[src/rtl/hex_fw_loader_pkg.sv]
// ---------------------------------------------------------------------------
// hex_fw_loader_pkg
// Shared types and constants for the ASCII hex firmware loader.
//   loader_state_t : loader FSM states
//   loader_err_t   : error codes reported on error_code
//   CHAR_*         : ASCII codes the character decoder recognises
// ---------------------------------------------------------------------------
package hex_fw_loader_pkg;

    typedef enum logic [2:0] {
        ST_IDLE  = 3'd0,
        ST_DATA  = 3'd1,
        ST_ADDR  = 3'd2,
        ST_WRITE = 3'd3,
        ST_DONE  = 3'd4,
        ST_ERROR = 3'd5
    } loader_state_t;

    typedef enum logic [1:0] {
        ERR_NONE      = 2'd0,
        ERR_ILLEGAL   = 2'd1,
        ERR_PARTIAL   = 2'd2,
        ERR_ADDR_LONG = 2'd3
    } loader_err_t;

    localparam logic [7:0] CHAR_EOT   = 8'h04;
    localparam logic [7:0] CHAR_AT    = 8'h40;
    localparam logic [7:0] CHAR_COLON = 8'h3A;
    localparam logic [7:0] CHAR_SP    = 8'h20;
    localparam logic [7:0] CHAR_CR    = 8'h0D;
    localparam logic [7:0] CHAR_LF    = 8'h0A;
    localparam logic [7:0] CHAR_TAB   = 8'h09;

endpackage

[src/rtl/hex_fw_loader_char_decode.sv]
// ---------------------------------------------------------------------------
// hex_char_decode
// Purely combinational classifier for one ASCII character.
//   char_in : ASCII character
//   is_hex  : character is 0-9, A-F or a-f
//   nib     : nibble value of a hex digit (0 otherwise)
//   is_sep  : space, tab, CR, LF or ':'
//   is_at   : '@' (address record)
//   is_eot  : end-of-transmission (8'h04)
// ---------------------------------------------------------------------------
module hex_char_decode
    import hex_fw_loader_pkg::*;
(
    input  logic [7:0] char_in,
    output logic       is_hex,
    output logic [3:0] nib,
    output logic       is_sep,
    output logic       is_at,
    output logic       is_eot
);

    logic [7:0] offset;

    // Hex digits map to their nibble by subtracting the start of their
    // ASCII range; letters subtract 10 less so 'A'/'a' land on 4'hA.
    always_comb begin
        is_hex = 1'b0;
        offset = 8'h00;
        if (char_in >= 8'h30 && char_in <= 8'h39) begin
            is_hex = 1'b1;
            offset = char_in - 8'h30;
        end else if (char_in >= 8'h41 && char_in <= 8'h46) begin
            is_hex = 1'b1;
            offset = char_in - 8'h37;
        end else if (char_in >= 8'h61 && char_in <= 8'h66) begin
            is_hex = 1'b1;
            offset = char_in - 8'h57;
        end
        nib = offset[3:0];
    end

    // ':' is accepted as a plain separator so Intel-style line starts pass.
    assign is_sep = (char_in == CHAR_SP)  || (char_in == CHAR_TAB) ||
                    (char_in == CHAR_CR)  || (char_in == CHAR_LF)  ||
                    (char_in == CHAR_COLON);
    assign is_at  = (char_in == CHAR_AT);
    assign is_eot = (char_in == CHAR_EOT);

endmodule

[src/rtl/hex_fw_loader.sv]
// ---------------------------------------------------------------------------
// hex_fw_loader
// Decodes an ASCII hex character stream into memory writes, with '@addr'
// relocation records, EOT termination and error reporting. The CPU is held
// off (cpu_run=0) until a load completes cleanly.
//   clk, reset_n          : clock, asynchronous active-low reset
//   start                 : one-cycle pulse to begin a load (ignored while busy)
//   char_valid, char_in   : incoming character; char_ready marks acceptance
//   mem_we/addr/din       : registered memory write port
//   busy, done, error     : load status; done/error held until next start
//   error_code            : 0 none, 1 illegal char, 2 partial word, 3 addr too long
//   word_count            : words written since start (saturating)
//   cpu_run               : mirrors done
// ---------------------------------------------------------------------------
module hex_fw_loader
    import hex_fw_loader_pkg::*;
#(
    parameter int                    ADDR_WIDTH = 16,
    parameter int                    DATA_WIDTH = 8,
    parameter logic [ADDR_WIDTH-1:0] BASE_ADDR  = '0
) (
    input  logic                  clk,
    input  logic                  reset_n,
    input  logic                  start,
    input  logic                  char_valid,
    input  logic [7:0]            char_in,
    output logic                  char_ready,
    output logic                  mem_we,
    output logic [ADDR_WIDTH-1:0] mem_addr,
    output logic [DATA_WIDTH-1:0] mem_din,
    output logic                  busy,
    output logic                  done,
    output logic                  error,
    output logic [1:0]            error_code,
    output logic [ADDR_WIDTH:0]   word_count,
    output logic                  cpu_run
);

    localparam int NIBS   = DATA_WIDTH / 4;
    localparam int NIB_W  = $clog2(NIBS + 1);
    localparam int ADIGS  = ADDR_WIDTH / 4;
    localparam int ADIG_W = $clog2(ADIGS + 1);

    localparam logic [NIB_W-1:0]  LAST_NIB  = NIB_W'(NIBS - 1);
    localparam logic [ADIG_W-1:0] MAX_ADIGS = ADIG_W'(ADIGS);

    loader_state_t           state, state_n;
    loader_err_t             err, err_n;
    logic [ADDR_WIDTH-1:0]   addr, addr_n;
    logic [ADDR_WIDTH-1:0]   addr_acc, addr_acc_n;
    logic [ADIG_W-1:0]       addr_digs, addr_digs_n;
    logic [DATA_WIDTH-1:0]   word, word_n;
    logic [NIB_W-1:0]        nib_cnt, nib_cnt_n;
    logic [ADDR_WIDTH:0]     wcount, wcount_n;

    logic       is_hex, is_sep, is_at, is_eot;
    logic [3:0] nib;
    logic       take;

    hex_char_decode u_decode (
        .char_in (char_in),
        .is_hex  (is_hex),
        .nib     (nib),
        .is_sep  (is_sep),
        .is_at   (is_at),
        .is_eot  (is_eot)
    );

    // Status outputs come straight from the state register, so an
    // asynchronous reset drops mem_we and busy without waiting for a clock.
    assign char_ready = (state == ST_DATA) || (state == ST_ADDR);
    assign busy       = char_ready || (state == ST_WRITE);
    assign mem_we     = (state == ST_WRITE);
    assign done       = (state == ST_DONE);
    assign error      = (state == ST_ERROR);
    assign cpu_run    = done;
    assign error_code = err;
    assign mem_addr   = addr;
    assign mem_din    = word;
    assign word_count = wcount;
    assign take       = char_valid && char_ready;

    // State and datapath register. addr and word double as the write port,
    // so they stay stable through the whole WRITE cycle.
    always_ff @(posedge clk or negedge reset_n) begin
        if (!reset_n) begin
            state     <= ST_IDLE;
            err       <= ERR_NONE;
            addr      <= BASE_ADDR;
            addr_acc  <= '0;
            addr_digs <= '0;
            word      <= '0;
            nib_cnt   <= '0;
            wcount    <= '0;
        end else begin
            state     <= state_n;
            err       <= err_n;
            addr      <= addr_n;
            addr_acc  <= addr_acc_n;
            addr_digs <= addr_digs_n;
            word      <= word_n;
            nib_cnt   <= nib_cnt_n;
            wcount    <= wcount_n;
        end
    end

    // Next-state and datapath update. Characters are only acted on when
    // consumed (take); WRITE spends one cycle with char_ready low.
    always_comb begin
        state_n     = state;
        err_n       = err;
        addr_n      = addr;
        addr_acc_n  = addr_acc;
        addr_digs_n = addr_digs;
        word_n      = word;
        nib_cnt_n   = nib_cnt;
        wcount_n    = wcount;

        case (state)
            ST_IDLE, ST_DONE, ST_ERROR: begin
                if (start) begin
                    state_n     = ST_DATA;
                    err_n       = ERR_NONE;
                    addr_n      = BASE_ADDR;
                    addr_acc_n  = '0;
                    addr_digs_n = '0;
                    word_n      = '0;
                    nib_cnt_n   = '0;
                    wcount_n    = '0;
                end
            end

            ST_DATA: begin
                if (take) begin
                    if (is_hex) begin
                        word_n = DATA_WIDTH'({word, nib});
                        if (nib_cnt == LAST_NIB) begin
                            nib_cnt_n = '0;
                            state_n   = ST_WRITE;
                        end else begin
                            nib_cnt_n = nib_cnt + NIB_W'(1);
                        end
                    end else if (is_sep || is_at || is_eot) begin
                        if (nib_cnt != '0) begin
                            state_n = ST_ERROR;
                            err_n   = ERR_PARTIAL;
                        end else if (is_at) begin
                            addr_acc_n  = '0;
                            addr_digs_n = '0;
                            state_n     = ST_ADDR;
                        end else if (is_eot) begin
                            state_n = ST_DONE;
                        end
                    end else begin
                        state_n = ST_ERROR;
                        err_n   = ERR_ILLEGAL;
                    end
                end
            end

            ST_ADDR: begin
                if (take) begin
                    if (is_hex) begin
                        if (addr_digs == MAX_ADIGS) begin
                            state_n = ST_ERROR;
                            err_n   = ERR_ADDR_LONG;
                        end else begin
                            addr_acc_n  = ADDR_WIDTH'({addr_acc, nib});
                            addr_digs_n = addr_digs + ADIG_W'(1);
                        end
                    end else if ((is_sep || is_eot) && addr_digs != '0) begin
                        addr_n  = addr_acc;
                        state_n = is_eot ? ST_DONE : ST_DATA;
                    end else begin
                        state_n = ST_ERROR;
                        err_n   = ERR_ILLEGAL;
                    end
                end
            end

            ST_WRITE: begin
                addr_n   = addr + ADDR_WIDTH'(1);
                wcount_n = (&wcount) ? wcount : wcount + (ADDR_WIDTH+1)'(1);
                state_n  = ST_DATA;
            end

            default: state_n = ST_IDLE;
        endcase
    end

endmodule

[config.mk]
export PLATFORM = asap7
export DESIGN_NAME = hex_fw_loader
export DESIGN_NICKNAME = d
export VERILOG_FILES = /design/src/rtl/hex_fw_loader_pkg.sv /design/src/rtl/hex_fw_loader_char_decode.sv /design/src/rtl/hex_fw_loader.sv
export SDC_FILE = /design/constraint.sdc
export NUM_CORES = 1
export LEC_CHECK = 0
export BUFFER_PORTS_ARGS = -buffer_cell BUFx2_ASAP7_75t_R
export CAP_MARGIN = 20
export CELL_PAD_IN_SITES_DETAIL_PLACEMENT = 1
export CELL_PAD_IN_SITES_GLOBAL_PLACEMENT = 1
export CORE_MARGIN = 2
export CORE_UTILIZATION = 50
export CORNER = TC
export CTS_CLUSTER_SIZE = 14
export DETAILED_ROUTE_END_ITERATION = 10
export PLACE_DENSITY_LB_ADDON = 0.2
export SETUP_SLACK_MARGIN = 30.0
export SYNTH_ARGS = -nofsm -noshare
export SYNTH_HDL_FRONTEND = slang
export SYNTH_SLANG_ARGS = --single-unit
[constraint.sdc]
# times in ps, capacitances in fF
create_clock -name clk -period 750 [get_ports clk]
set_clock_uncertainty 20 [all_clocks]
set_input_delay 37.5 -clock clk [delete_from_list [all_inputs] [get_ports clk]]
set_output_delay 37.5 -clock clk [all_outputs]
set_load 3 [all_outputs]
[asap7_excerpts/config.mk]
# Some lines of asap7/config.mk
# A value set with ?= is a default, which the design's own settings replace.
export DONT_USE_CELLS          = *x1p*_ASAP7* *xp*_ASAP7*
export DONT_USE_CELLS          += SDF* ICG*
export IO_PLACER_H             ?= M4
export IO_PLACER_V             ?= M5
export MIN_ROUTING_LAYER       ?= M2
export MIN_CLK_ROUTING_LAYER   ?= M4
export MAX_ROUTING_LAYER       ?= M7
[asap7_excerpts/tech.lef]
# Some lines of asap7/lef/asap7_tech_1x_201209.lef
LAYER M1
  TYPE ROUTING ;
  DIRECTION VERTICAL ;
  PITCH 0.036 ;
  WIDTH 0.018 ;
END M1
LAYER M2
  TYPE ROUTING ;
  DIRECTION HORIZONTAL ;
  WIDTH 0.018 ;
  PITCH 0.045 0.036 ;
END M2
LAYER M3
  TYPE ROUTING ;
  DIRECTION VERTICAL ;
  PITCH 0.036 ;
  WIDTH 0.018 ;
END M3
LAYER M4
  TYPE ROUTING ;
  DIRECTION HORIZONTAL ;
  PITCH 0.048 ;
  WIDTH 0.024 ;
END M4
LAYER M5
  TYPE ROUTING ;
  DIRECTION VERTICAL ;
  PITCH 0.048 ;
  WIDTH 0.024 ;
END M5
LAYER M6
  TYPE ROUTING ;
  DIRECTION HORIZONTAL ;
  PITCH 0.064 ;
  WIDTH 0.032 ;
END M6
LAYER M7
  TYPE ROUTING ;
  DIRECTION VERTICAL ;
  PITCH 0.064 ;
  WIDTH 0.032 ;
  TYPE ROUTING ;
  DIRECTION VERTICAL ;
END M7
# Some lines of asap7/lef/asap7sc7p5t_28_R_1x_220121a.lef
SITE asap7sc7p5t
  CLASS CORE ;
  SIZE 0.054 BY 0.270 ;
END asap7sc7p5t
[asap7_excerpts/setRC.tcl]
# Some lines of asap7/setRC.tcl
# Resistance in kohm and capacitance in fF, per um of wire. Final timing uses extracted values instead.
set_layer_rc -layer M2 -resistance 4.62311E-02 -capacitance 1.84542E-01
set_layer_rc -layer M3 -resistance 3.63251E-02 -capacitance 1.53955E-01
set_layer_rc -layer M4 -resistance 2.03083E-02 -capacitance 1.89434E-01
set_layer_rc -layer M5 -resistance 1.93005E-02 -capacitance 1.71593E-01
set_layer_rc -layer M6 -resistance 1.18619E-02 -capacitance 1.76146E-01
set_layer_rc -layer M7 -resistance 1.25311E-02 -capacitance 1.47030E-01
set_wire_rc -signal -resistance 3.23151E-02 -capacitance 1.73323E-01
set_wire_rc -clock -resistance 5.13971E-02 -capacitance 1.44549E-01
[asap7_excerpts/cells.lib]
/* Parts of the Liberty data used for synthesis and timing (excerpt, values as in the source).
   Cells: for some kinds of gate, the type with the most instances after synthesis of run 1. It also
   covers part of the worst setup path after synthesis of run 1. Some of that path's arcs have their
   delay table, with only the index points near the path's slews and loads. Where several tables fit
   an arc's edges, the slowest sets its delay; tables that set no delay on this path are left out.
   The other tables are samples, cut to their first index points. All files have the units and
   conditions of the first. Other cells, attributes and tables are omitted. */
/* asap7/lib/NLDM/asap7sc7p5t_AO_RVT_TT_nldm_211120.lib.gz */
library (asap7sc7p5t_AO_RVT_TT_nldm_211120) {
  delay_model : table_lookup;
  capacitive_load_unit (1,ff);
  leakage_power_unit : "1pW";
  time_unit : "1ps";
  voltage_unit : "1V";
  nom_temperature : 25;
  nom_voltage : 0.7;
  operating_conditions (PVT_0P7V_25C) {
    process : 1;
    temperature : 25;
    voltage : 0.7;
  }
  lu_table_template (delay_template_7x7_x1) {
    variable_1 : input_net_transition;
    variable_2 : total_output_net_capacitance;
  }
  cell (AO21x1_ASAP7_75t_R) {
    area : 0.08748;
    leakage_power () {
      value : 121.333;
    }
    pin (Y) {
      direction : output;
      function : "(A1 * A2) + (B)";
    }
    pin (A1) {
      direction : input;
      capacitance : 0.556025;
    }
    pin (A2) {
      direction : input;
      capacitance : 0.57002;
    }
    pin (B) {
      direction : input;
      capacitance : 0.570737;
    }
  }
  cell (AO21x2_ASAP7_75t_R) {
    area : 0.10206;
    pin (Y) {
      direction : output;
      function : "(A1 * A2) + (B)";
      timing () {
        related_pin : "A2";
        timing_sense : positive_unate;
        timing_type : combinational;
        cell_rise (delay_template_7x7_x1) {
          index_1 ("10, 20");
          index_2 ("1.44, 2.88, 5.76");
          values ( \
            "21.8529, 25.5125, 31.8689", \
            "24.8748, 28.5894, 34.9262" \
          );
        }
      }
    }
    pin (A1) {
      direction : input;
      capacitance : 0.556339;
    }
    pin (A2) {
      direction : input;
      capacitance : 0.5718;
    }
    pin (B) {
      direction : input;
      capacitance : 0.572446;
    }
  }
}
/* asap7/lib/NLDM/asap7sc7p5t_INVBUF_RVT_TT_nldm_220122.lib.gz */
library (asap7sc7p5t_INVBUF_RVT_TT_nldm_211120) {
  cell (INVx1_ASAP7_75t_R) {
    area : 0.04374;
    leakage_power () {
      value : 51.1588;
    }
    pin (Y) {
      direction : output;
      function : "!A";
    }
    pin (A) {
      direction : input;
      capacitance : 0.619928;
    }
  }
}
/* asap7/lib/NLDM/asap7sc7p5t_OA_RVT_TT_nldm_211120.lib.gz */
library (asap7sc7p5t_OA_RVT_TT_nldm_211120) {
  lu_table_template (delay_template_7x7_x1) {
    variable_1 : input_net_transition;
    variable_2 : total_output_net_capacitance;
  }
  cell (OAI21x1_ASAP7_75t_R) {
    area : 0.11664;
    pin (Y) {
      direction : output;
      function : "(!A1 * !A2) + (!B)";
      timing () {
        related_pin : "B";
        timing_sense : negative_unate;
        timing_type : combinational;
        when : "(!A1 * A2)";
        cell_rise (delay_template_7x7_x1) {
          index_1 ("10, 20");
          index_2 ("0.72, 1.44, 2.88");
          values ( \
            "7.60253, 9.22537, 12.1412", \
            "10.0604, 12.2765, 15.8883" \
          );
        }
      }
    }
    pin (A1) {
      direction : input;
      capacitance : 1.1124;
    }
    pin (A2) {
      direction : input;
      capacitance : 0.952497;
    }
    pin (B) {
      direction : input;
      capacitance : 1.25069;
    }
  }
}
/* asap7/lib/NLDM/asap7sc7p5t_SEQ_RVT_TT_nldm_220123.lib */
library (asap7sc7p5t_SEQ_RVT_TT_nldm_220123) {
  lu_table_template (delay_template_7x7) {
    variable_1 : input_net_transition;
    variable_2 : total_output_net_capacitance;
  }
  power_lut_template (passive_power_template_7x1) {
    variable_1 : input_transition_time;
  }
  cell (DFFASRHQNx1_ASAP7_75t_R) {
    area : 0.37908;
    leakage_power () {
      value : 288.555;
    }
    pin (QN) {
      direction : output;
      function : "IQN";
      timing () {
        related_pin : "CLK";
        timing_sense : non_unate;
        timing_type : rising_edge;
        cell_fall (delay_template_7x7) {
          index_1 ("5, 10, 20");
          index_2 ("2.88, 5.76, 11.52");
          values ( \
            "67.2161, 80.6453, 102.26", \
            "68.9454, 82.3745, 103.994", \
            "72.3062, 85.7377, 107.359" \
          );
        }
      }
    }
    pin (CLK) {
      direction : input;
      capacitance : 0.462899;
      internal_power () {
        when : "(!D * !RESETN * !SETN * !QN)";
        rise_power (passive_power_template_7x1) {
          index_1 ("5, 10");
          values ( \
            "0.267014, 0.264108" \
          );
        }
      }
    }
    pin (D) {
      direction : input;
      capacitance : 0.561679;
    }
    pin (RESETN) {
      direction : input;
      capacitance : 0.73979;
    }
    pin (SETN) {
      direction : input;
      capacitance : 1.07945;
    }
    ff (IQN,IQNN) {
      clear : "!SETN";
      clocked_on : "CLK";
      next_state : "!D";
      preset : "!RESETN";
    }
  }
}
/* asap7/lib/NLDM/asap7sc7p5t_SIMPLE_RVT_TT_nldm_211120.lib.gz */
library (asap7sc7p5t_SIMPLE_RVT_TT_nldm_211120) {
  lu_table_template (delay_template_7x7_x1) {
    variable_1 : input_net_transition;
    variable_2 : total_output_net_capacitance;
  }
  cell (OR3x1_ASAP7_75t_R) {
    area : 0.08748;
    leakage_power () {
      value : 98.7865;
    }
    pin (Y) {
      direction : output;
      function : "(A) + (B) + (C)";
      timing () {
        related_pin : "C";
        timing_sense : positive_unate;
        timing_type : combinational;
        cell_fall (delay_template_7x7_x1) {
          index_1 ("20, 40, 80");
          index_2 ("1.44, 2.88, 5.76");
          values ( \
            "34.7543, 40.6799, 50.9759", \
            "38.4776, 44.4442, 54.7112", \
            "43.9123, 50.0861, 60.5315" \
          );
        }
      }
    }
    pin (A) {
      direction : input;
      capacitance : 0.591509;
    }
    pin (B) {
      direction : input;
      capacitance : 0.553062;
    }
    pin (C) {
      direction : input;
      capacitance : 0.553348;
    }
  }
  cell (OR5x1_ASAP7_75t_R) {
    area : 0.11664;
    pin (Y) {
      direction : output;
      function : "(A) + (B) + (C) + (D) + (E)";
      timing () {
        related_pin : "E";
        timing_sense : positive_unate;
        timing_type : combinational;
        cell_fall (delay_template_7x7_x1) {
          index_1 ("20, 40");
          index_2 ("2.88, 5.76");
          values ( \
            "60.2208, 72.0801", \
            "63.4548, 75.3126" \
          );
        }
      }
    }
    pin (A) {
      direction : input;
      capacitance : 0.516661;
    }
    pin (B) {
      direction : input;
      capacitance : 0.469667;
    }
    pin (C) {
      direction : input;
      capacitance : 0.468006;
    }
    pin (D) {
      direction : input;
      capacitance : 0.468636;
    }
    pin (E) {
      direction : input;
      capacitance : 0.505944;
    }
  }
}
The excerpt's cells in the synthesized netlist of run 1
Instances and area
  INVx1: count 71, area of all instances 3.106 µm²
  DFFASRHQNx1: count 67, area of all instances 25.398 µm²
  AO21x1: count 51, area of all instances 4.461 µm²
  OR3x1: count 32, area of all instances 2.799 µm²
  OAI21x1: count 26, area of all instances 3.033 µm²
  OR5x1: count 8, area of all instances 0.933 µm²
  AO21x2: count 1, area of all instances 0.102 µm²
  other types (22): count 204, area of all instances 20.325 µm²
  total: count 460, area of all instances 60.157 µm²

Slew, load and delay along the worst setup path after synthesis of run 1
OpenSTA, ideal clock, no wires.
Start of the path
  path type: register to register
  clock arrival at the launching flip-flop: 0.0 ps
Arc by arc
  DFFASRHQNx1: pins CLK -> QN, transitions rise -> fall, slew at the input 0.0 ps, fanout 6, load capacitance 4.79 fF, cell delay 74.4 ps
  OR5x1: pins A -> Y, transitions fall -> fall, slew at the input 50.3 ps, fanout 5, load capacitance 3.09 fF, cell delay 60.0 ps
  OR5x1: pins E -> Y, transitions fall -> fall, slew at the input 33.2 ps, fanout 6, load capacitance 3.46 fF, cell delay 64.8 ps
  OR4x1: pins D -> Y, transitions fall -> fall, slew at the input 35.4 ps, fanout 4, load capacitance 2.31 fF, cell delay 50.2 ps
  OR3x1: pins C -> Y, transitions fall -> fall, slew at the input 25.1 ps, fanout 4, load capacitance 2.34 fF, cell delay 39.4 ps
  OR4x1: pins D -> Y, transitions fall -> fall, slew at the input 23.0 ps, fanout 1, load capacitance 1.25 fF, cell delay 43.1 ps
  OAI21x1: pins B -> Y, transitions fall -> rise, slew at the input 18.0 ps, fanout 1, load capacitance 0.57 fF, cell delay 9.1 ps
  AO21x2: pins A2 -> Y, transitions rise -> rise, slew at the input 19.2 ps, fanout 1, load capacitance 0.56 fF, cell delay 22.4 ps
At the end point
  data arrival time: 363.4 ps
  data required time: 711.2 ps
  slack: 347.8 ps

==> key figures, run 1 <==
STA
  – Setup_tns: 0 ps
  – Hold_ws: -0.842 ps
  – # setup viols final: 0
  – Slew Viols, Final: 0
  – RSZ-0062 raised after global routing: false
  – Worst-margin pin slew: 214 ps
  – Final hold violation count: 2
  – Fmax achieved: 2060 MHz
  – Clock period minus final worst setup slack: 485 ps
  – Slew HR: 0.331
  – Post-route clock period utilization: 0.646

Layout
  – Layout cell share with drive strength beyond 1: 0.248
  – Commonest non-fill, non-tap cells in the layout: INVx1, DFFASRHQNx1, TIEHIx1
  – N_diodes: 0
  – Most common cell after layout, fill and taps aside: INVx1
  – Post-layout nets: between 500 and 600
  – Design area: 69.7 µm²
  – Finished Core Util: 0.592
  – Layout Area Growth over Synthesis: 15.9%
  – Fin cells: about 660

Drt
  – Total wire length: 1360 µm
  – DR WL/cell: slightly above 2 µm
  – Vias per Instance: 7.30
  – M4 WL: between 100 and 150 µm
  – DRC viols: 0
  – M2 WL: between 500 and 600 µm
  – M3 wire length: 697 µm
  – DR iter-0 viols: about 110
  – Antenna Nets Post-Route: 0
  – First-pass DRT Iterations: 4
  – Via count: 4799

Synth
  – Avg Cell Area, Syn: 0.131 µm²
  – Seq/Total Area, Yosys: 0.422
  – Top-area cell type share of the netlist area: 0.422
  – Synthesized area: 60.2 µm²
  – Cell taking the most area after synthesis: DFFASRHQNx1
  – Synth Warn #: 1
  – Netlist cell types: 29
  – Largest cells by area after synthesis: DFFASRHQNx1, AO21x1, OA21x2
  – Cells after Synth: 460
  – Seq cells post-synth: 67

Global route
  – M2 usage: 0.165
  – M4 Track Usage GR: 0.0268
  – Gr ovfl total: 0
  – Number of global-route vias before repair: 4435
  – Overall Global Routing Usage: 0.0734
  – Busiest layer in global routing: M2
  – Largest net degree at the start of global routing: 68
  – Global-route wire length before repair: 2220 µm
  – GR Util M3: 0.152

Power and ir drop
  – Power density cells: 5030 mW/mm²
  – VDD IR-drop max: 2.26 mV
  – Leakage: 0.0516 µW

Floorplanning
  – Die X: 15.0 µm
  – Die Area: between 200 and 250 µm²
  – Site Rows: 40
  – Core ar.: 118 µm²
  – I/O pin cnt: roughly 60
  – Initial Utilization: 0.511
  – Die Ht: roughly 15 µm

Outcome
  – Status: complete, but fails checks
  – Violated checks: negative hold slack

Run
  – Max Cap Violations: 0

CTS
  – Count of hold-fix buffers inserted at cts: 0
  – Clock latency on the worst-skew pair: 63 ps
  – Reg clk slew, reported paths: approximately 22 ps
  – CTS H-tree depth: 3
  – CTS tree: done
  – Inserted Clock Buffers: 9
  – Gates resized, CTS repair: 0
  – Clk sinks: 67
  – Setup Fix Bufs, Post-CTS: 0
  – Clock Tree Root: BUFx4
  – CTS max path bufs: 2

Worst setup path
  – Critical Path AT: ~430 ps
  – FF-to-FF Start: state[1]$_DFFE_PN0P_
  – CP Launch Type: register
  – R2R Path End: mem_addr[15]$_DFFE_PN0P_
  – Reg2reg path depth: 5
  – Reg2reg setup slack: 281 ps
  – Critical Path Sink Type: primary output
  – Worst EP required: between 600 and 700 ps
  – Worst Path Max Fanout: 34
  – Kind of critical path: reg2out

Worst hold path
  – Worst Hold Class: in2async

Placement
  – Detailed placement HPWL: 1010 µm
  – Inst Count DP: 643
  – IO buf count: 60
  – Placer Congestion: between 0.5 and 0.6
  – Placed inst area: 68.1 µm²
## registers in the layout, summed over array words and instances, names as in the netlist
signal and flops:
word_count 17, addr_acc 16, mem_addr 16, mem_din 8, addr_digs 3, state 3, error_code 2, nib_cnt 2
## cells by family (layout without fill, tap and decap cells)
group           Yosys count  after routing  synth area share
simple gates            140            140             0.216
compound gates          154            154             0.273
other cells               1             67          0.000727
xor+xnor                  2              2           0.00533
flops                    67             67             0.422
buf+inv                  96            147            0.0826
## critical path: stages (launching register included)
cell         delay, ps
DFFASRHQNx1         96
INVx1               46
OR3x1               83
INVx1               30
BUFx3               56
BUFx2               41
## routing by layer
metal  up-vias  part of all wire
M1        1779                 -
M2        2720              0.39
M3         258              0.51
M4          42             0.078
M5           0             0.021
M6           0                 0
M7           -                 0
## where the power goes
| part | total [µW] | switching [µW] | internal, µW |
|---|---|---|---|
| Clock | 74.5 | 36.6 | 37.9 |
| Sequential | 92.8 | 15.4 | 77.4 |
| Combinational | 183 | 115 | 68.5 |
## per-stage QoR
| stage | power (µW) | setup WS, ps |
|---|---|---|
| after detailed placement | 278 | 289 |
| after floorplan | 253 | 348 |
| final | 351 | 265 |
| after global placement | 275 | 301 |
| after global routing | 366 | 250 |
| after CTS | 351 | 273 |
## cell type report
cell class,count,area (µm²)
fillers,930,48.1
multi-input cells,296,29.7
flip-flops and latches,67,25.4
repair buffers,62,4.55
inverters,71,3.11
tie cells,67,2.93
well taps,80,2.33
clock buffers,13,1.55
clock inverters,1,0.0875
## cell usage after synthesis
cell type	count
INVx1	71
DFFASRHQNx1	67
AO21x1	51
OR3x1	32
OA21x2	31
OAI21x1	26
AND3x1	24
BUFx2	22
OR2x2	15
NAND2x1	14
NOR2x1	12
AOI21x1	11
OR4x1	11
AND2x2	10
AO32x1	10
AND4x1	8
OAI22x1	8
OR5x1	8
OA211x2	7
AND5x1	5
AO22x1	4
BUFx3	3
AO221x1	2
AOI22x1	2
XNOR2x2	2
AO21x2	1
NOR3x1	1
OA22x2	1
TIEHIx1	1
## how the worst max path moves through the flow
stage	from	endpoint	slack [ps]	depth (start not counted)
6_report	state[2]$_DFFE_PN0P_	mem_we	265	5
5_1_grt	state[2]$_DFFE_PN0P_	mem_we	250	5
4_1_cts	state[2]$_DFFE_PN0P_	mem_we	273	5
3_5_place_dp	state[1]$_DFFE_PN0P_	mem_addr[6]$_DFFE_PN0P_	289	5
3_3_place_gp	state[1]$_DFFE_PN0P_	mem_addr[6]$_DFFE_PN0P_	301	5
2_1_floorplan	mem_addr[0]$_DFFE_PN0P_	mem_addr[15]$_DFFE_PN0P_	348	7
Note: power is estimated with default switching activity, not from simulation.
==> run 2, diff against run 1 <==
- ABC_AREA: default -> 1
- CORE_UTILIZATION: 50 -> 43
- clock period: 750 -> 410 ps (I/O delays scaled with it)
==> key figures, run 2 <==
Outcome
  – Status: finished, final reports clean

Layout
  – Layout cell share with drive strength beyond 1: 0.233 (-0.0145)
  – N_diodes: 0 (unchanged)
  – Commonest non-fill, non-tap cells in the layout: INVx1, NOR2x1, NAND2x1
  – Layout Area Growth over Synthesis: 16.8%
  – Filler cells: 1231 (+32%)
  – FF/Latch Area: 25.4 µm² (unchanged)
  – Max reg flops: 17 (unchanged)
  – Post-layout nets: 744 (+27%)
  – Multi-input logic area: 42.3 µm² (+42%)
  – Most common cell after layout, fill and taps aside: INVx1

Power and ir drop
  – VDD IR-drop max: 2.56 mV (+14%)
  – Pwr Total: 928 µW (+160%)
  – Leakage: 0.0648 µW (+26%)
  – Power density cells: 10600 mW/mm² (+110%)

Synth
  – Main synth FF type: DFFASRHQNx1
  – Post-synth top cells: INVx1, NAND2x1, NOR2x1, DFFASRHQNx1, OAI21x1
  – Cells after Synth: 586 (+27%)
  – Seq/Total Area, Yosys: 0.339 (-0.0828)
  – Most frequent cell after synthesis: INVx1
  – Netlist cell types: 38 (+31%)
  – Synth Warn #: 1 (unchanged)
  – Top-area cell type share of the netlist area: 0.339 (-0.0828)
  – Largest cells by area after synthesis: DFFASRHQNx1, OAI21x1, NAND2x1
  – Seq cells post-synth: 67 (unchanged)
  – Avg Cell Area, Syn: 0.128 µm² (-2.3%)
  – Synthesized area: 74.8 µm² (+24%)
  – Synth async-reset ratio: 1.00 (unchanged)
  – Cell taking the most area after synthesis: DFFASRHQNx1

Floorplanning
  – Die Ht: 17.2 µm (+15%)
  – I/O pin cnt: 61 (unchanged)
  – Initial Utilization: 0.440 (-0.0706)
  – Site Rows: 48 (+20%)
  – Core ar.: 170 µm² (+44%)
  – Die X: 17.2 µm (+15%)
  – Die Area: 296 µm² (+32%)

STA
  – # setup viols final: 0 (unchanged)
  – Post-route clock period utilization: 0.899
  – Final hold violation count: 0 (-2)
  – Setup_tns: 0 ps (unchanged)
  – RSZ-0062 raised after global routing: false
  – Slew Viols, Final: 0 (unchanged)
  – Worst-margin pin slew: 153 ps (-60.8 ps)
  – Fmax achieved: 2710 MHz
  – Slew HR: 0.522 (+0.190)
  – Clock period minus final worst setup slack: ~370 ps
  – Final setup margin: 41.5 ps (-224 ps)
  – Hold_ws: 2.25 ps (+3.09 ps)

Worst setup path
  – Critical Path Sink Type: register
  – Kind of critical path: reg2reg
  – CP cell instances: NOR2x1 > NAND3x1 > NOR2x1 > AND4x1 > NAND2x1 > OAI21x1 > BUFx3 > AOI21x1 > NOR2x1
  – Reg2reg setup slack: 41 ps (-240 ps)
  – CP Launch Type: register
  – CP most frequent cell: NOR2x1
  – Worst Path Max Fanout: 5 (-85%)
  – Critical Path AT: 394 ps (-33 ps)
  – Crit-path slowest cell: DFFASRHQNx1
  – Worst EP required: 436 ps (-257 ps)
  – Largest stage delay on the critical path: 74 ps (-22 ps)

Placement
  – Detailed placement HPWL: 1270 µm (+26%)
  – IO buf count: 60 (unchanged)
  – Placer Congestion: 0.565 (-0.39%)
  – DP Worst Slack: 20.4 ps (-269 ps)

Global route
  – Overall Global Routing Usage: 0.0673 (-0.00614)
  – Global-route wire length before repair: 2620 µm (+18%)
  – Largest net degree at the start of global routing: 37 (-46%)
  – Number of global-route vias before repair: 5205 (+17%)
  – Gr ovfl total: 0 (unchanged)

CTS
  – Reg clk slew, reported paths: 24 ps (+3 ps)
  – Inserted Clock Buffers: 9 (unchanged)
  – CTS max path bufs: 2 (unchanged)
  – Clk sinks: 67 (unchanged)
  – CTS H-tree depth: 3 (unchanged)
  – Clock latency on the worst-skew pair: 65 ps (+2 ps)
  – Clock Tree Root: BUFx4
  – CTS tree: done

Drt
  – DR WL/cell: 1.91 µm (-7.4%)
  – DRC viols: 0 (unchanged)
  – Vias per Instance: 6.35 (-13%)
  – Total wire length: 1600 µm (+17%)
  – Via count: 5288 (+10%)
  – First-pass DRT Iterations: 4 (unchanged)
  – DR iter-0 viols: 57 (-50%)
  – Antenna Nets Post-Route: 0 (unchanged)

Run
  – Max Cap Violations: 0 (unchanged)

Worst hold path
  – Worst Hold Class: in2reg
## run 2: where the power goes
group / switching (µW) / total (µW) / internal (µW)
sequential: 33.2 / 223 / 190
clock: 76.1 / 158 / 82.3
combinational: 363 / 546 / 183
## run 2: layout make-up
type	instances	area share
multi-input cells	395	0.484
flip-flops and latches	67	0.291
repair buffers	93	0.0843
inverters	99	0.0529
tie cells	67	0.0335
well taps	96	0.0320
clock buffers	13	0.0195
clock inverters	3	0.00350
## run 2: cells by family (layout without fill, tap and decap cells)
logic type	after synthesis	after routing	synth area share
and+or+nand+nor	241	241	0.330
AOI/OAI and AO/OA	149	149	0.223
DFF	67	67	0.339
other	1	67	0.000584
buffers and inverters	123	208	0.0962
xor gates and xnor gates	5	5	0.0107
## run 2: through the flow
| stage | instances | util | instance area (µm²) |
|---|---|---|---|
| global route | 833 | 0.514 | 87.4 |
| floorplan | 652 | - | 77.7 |
| detailed placement | 802 | 0.495 | 84.1 |
| global placement | 802 | 0.495 | 84.1 |
| finish | 833 | 0.514 | 87.4 |
| CTS | 828 | 0.511 | 86.9 |
## run 2: final timing paths
kind                       cells past startpoint                         end                      start
setup / recovery                               9  word_count[12]$_DFFE_PN0P_  word_count[1]$_DFFE_PN0P_
hold / removal                                 4     addr_acc[0]$_DFFE_PN0P_                 char_in[0]
setup reg to reg                               9  word_count[12]$_DFFE_PN0P_  word_count[1]$_DFFE_PN0P_
hold reg to reg                                1     addr_acc[1]$_DFFE_PN0P_    addr_acc[1]$_DFFE_PN0P_
max in group asynchronous                      5      mem_din[0]$_DFFE_PN0P_                    reset_n
min in group asynchronous                      5     mem_addr[6]$_DFFE_PN0P_                    reset_n
## run 2: critical path, delay by kind of cell, from the launching register on
kind,cells,cell delay (ps)
and+or+nand+nor,6,172
buffers and inverters,1,34
AOI/OAI and AO/OA,2,46
DFF,1,74
## run 2: metal layers
metal,vias up,GRT usage,wire length (µm)
M7,-,0,0
M6,0,0,0
M5,0,0.0163,34
M4,43,0.0212,105
M3,194,0.139,822
M2,2959,0.149,633
M1,2092,-,-
## run 2: repair_timing
| action | CTS | global route |
|---|---|---|
| hold buffers | 8 | 1 |
| endpoints found under the hold margin | 36 | 1 |
| resized for setup | 0 | 2 |
| setup buffers | 2 | 4 |
| endpoints found under the setup margin | 14 | 32 |
==> run 3, diff against run 2 <==
- ABC_AREA: 1 -> 0
- CORE_UTILIZATION: 43 -> 42
- SETUP_SLACK_MARGIN: 30.0 -> default
==> key figures, run 3 (synthesized netlist as in run 1, its figures left out) <==
Global route
  – Largest net degree at the start of global routing: 35 (-5.4%)
  – M2 usage: 0.160 (+0.0110)
  – Gr ovfl total: 0 (unchanged)
  – Number of global-route vias before repair: 4570 (-12%)
  – Busiest layer in global routing: M2
  – Overall Global Routing Usage: 0.0694 (+0.00216)
  – GR Util M3: 0.139 (about the same)
  – M4 Track Usage GR: 0.0176 (-0.00355)
  – Global-route wire length before repair: 2360 µm (-10%)

Floorplanning
  – Initial Utilization: 0.436 (-0.00392)
  – Core ar.: 138 µm² (-19%)
  – Site Rows: 43 (-10%)
  – Die X: 16.0 µm (-7.1%)
  – I/O pin cnt: 61 (unchanged)
  – Die Area: 255 µm² (-14%)
  – Die Ht: 16.0 µm (-7.1%)

CTS
  – Clock Tree Root: BUFx4
  – Clock latency on the worst-skew pair: 63 ps (-2 ps)
  – Clk sinks: 67 (unchanged)
  – Setup Fix Bufs, Post-CTS: 0 (-2)
  – CTS max path bufs: 2 (unchanged)
  – Reg clk slew, reported paths: 21 ps (-4 ps)
  – CTS tree: done
  – Inserted Clock Buffers: 9 (unchanged)
  – CTS H-tree depth: 3 (unchanged)

Drt
  – Total wire length: 1450 µm (-9.0%)
  – Vias per Instance: 7.03 (+11%)
  – DR iter-0 viols: 161 (+180%)
  – Via count: 4827 (-8.7%)
  – First-pass DRT Iterations: 4 (unchanged)
  – DR WL/cell: 2.11 µm (+10%)
  – Antenna Nets Post-Route: 0 (unchanged)
  – DRC viols: 0 (unchanged)

Placement
  – Placed inst area: 70.0 µm² (-17%)
  – Detailed placement HPWL: 1070 µm (-16%)
  – Placer Congestion: 0.539 (-4.6%)
  – IO buf count: 60 (unchanged)

Layout
  – Finished Core Util: 0.522 (+0.00799)
  – Layout Area Growth over Synthesis: 19.7%
  – N_diodes: 0 (unchanged)
  – Post-layout nets: 609 (-18%)
  – Filler cells: 1001 (-19%)
  – Multi-input logic area: 29.8 µm² (-29%)
  – Commonest non-fill, non-tap cells in the layout: INVx1, DFFASRHQNx1, TIEHIx1, BUFx2, AO21x1
  – FF/Latch Area: 25.4 µm² (unchanged)
  – Design area: 72.0 µm² (-18%)
  – Most common cell after layout, fill and taps aside: INVx1
  – Max reg flops: 17 (unchanged)
  – Layout cell share with drive strength beyond 1: 0.280 (+0.0462)

STA
  – Final hold violation count: 0 (unchanged)
  – # setup viols final: 0 (unchanged)
  – Slew HR: 0.515 (-0.00637)
  – Setup_tns: 0 ps (unchanged)
  – Slew Viols, Final: 0 (unchanged)
  – Clock period minus final worst setup slack: 390 ps (+21.3 ps)
  – Post-route clock period utilization: 0.951 (+0.0519)
  – Worst-margin pin slew: 155 ps (+2.04 ps)
  – Fmax achieved: 2570 MHz (-5.5%)
  – RSZ-0062 raised after global routing: false

Worst setup path
  – Worst EP required: 436 ps (about the same)
  – Worst Path Max Fanout: 5 (unchanged)
  – Critical Path Sink Type: register
  – Kind of critical path: reg2reg
  – Critical Path AT: 416 ps (+22 ps)
  – CP Launch Type: register

Power and ir drop
  – Leakage: 0.0552 µW (-15%)
  – VDD IR-drop max: 2.55 mV (-0.59%)
  – Power density cells: 9270 mW/mm² (-13%)

Run
  – Max Cap Violations: 0 (unchanged)

Outcome
  – Status: finished, final reports clean

Worst hold path
  – Worst Hold Class: in2reg
[run 3: per-stage QoR]
step / total power (µW) / setup WS [ps] / hold slack [ps] / instances
after global routing: 699 / 10.2 / 2.09 / 687
after floorplan: 463 / 7.85 / -20.7 / 526
after global placement: 532 / 11.9 / 35.8 / 668
after CTS: 671 / 4.51 / 1.57 / 687
final: 667 / 20.2 / 3.78 / 687
after detailed placement: 537 / 7.01 / 36.1 / 668
[run 3: routing by layer]
layer  routed length [µm]  part of all wire
M2                    576              0.40
M7                      0                 0
M3                    733              0.51
M5                     36             0.025
M6                      0                 0
M4                    104             0.072
[run 3: final cells by class]
type / instances / share of cell area
flip-flops and latches: 67 / 0.353
inverters: 71 / 0.0431
clock buffers: 14 / 0.0215
repair buffers: 85 / 0.0920
clock inverters: 1 / 0.00101
well taps: 86 / 0.0348
tie cells: 67 / 0.0407
multi-input cells: 296 / 0.414
[run 3: worst paths after layout]
kind / start / endpoint / slack (ps) / cells past startpoint
max in group asynchronous: reset_n / nib_cnt[1]$_DFFE_PN0P_ / 295 / 5
min: char_in[7] / addr_acc[1]$_DFFE_PN0P_ / 4 / 4
max reg2reg: mem_addr[4]$_DFFE_PN0P_ / mem_addr[15]$_DFFE_PN0P_ / 20 / 7
min in group asynchronous: reset_n / mem_din[1]$_DFFE_PN0P_ / 5 / 5
max: mem_addr[4]$_DFFE_PN0P_ / mem_addr[15]$_DFFE_PN0P_ / 20 / 7
min reg2reg: addr_acc[6]$_DFFE_PN0P_ / addr_acc[6]$_DFFE_PN0P_ / 36 / 1
[run 3: worst max-delay path, cell delays in order (launching register included)]
cell and delay, ps:
DFFASRHQNx1 63, OR5x1 64, OR5x1 56, OR4x1 51, OR3x1 41, OR4x1 44
OAI21x1 10, AO21x2 23
[run 3: timing repair]
action                     CTS  global route
setup endpoints to repair    0             8
resized for setup            0             1
hold endpoints to repair    33             0
hold buffers                 4             0
[run 3: where the power goes]
part	total, µW	internal, µW	switching, µW
clock network	134	67.8	66.4
registers	156	141	14.5
logic	377	146	231
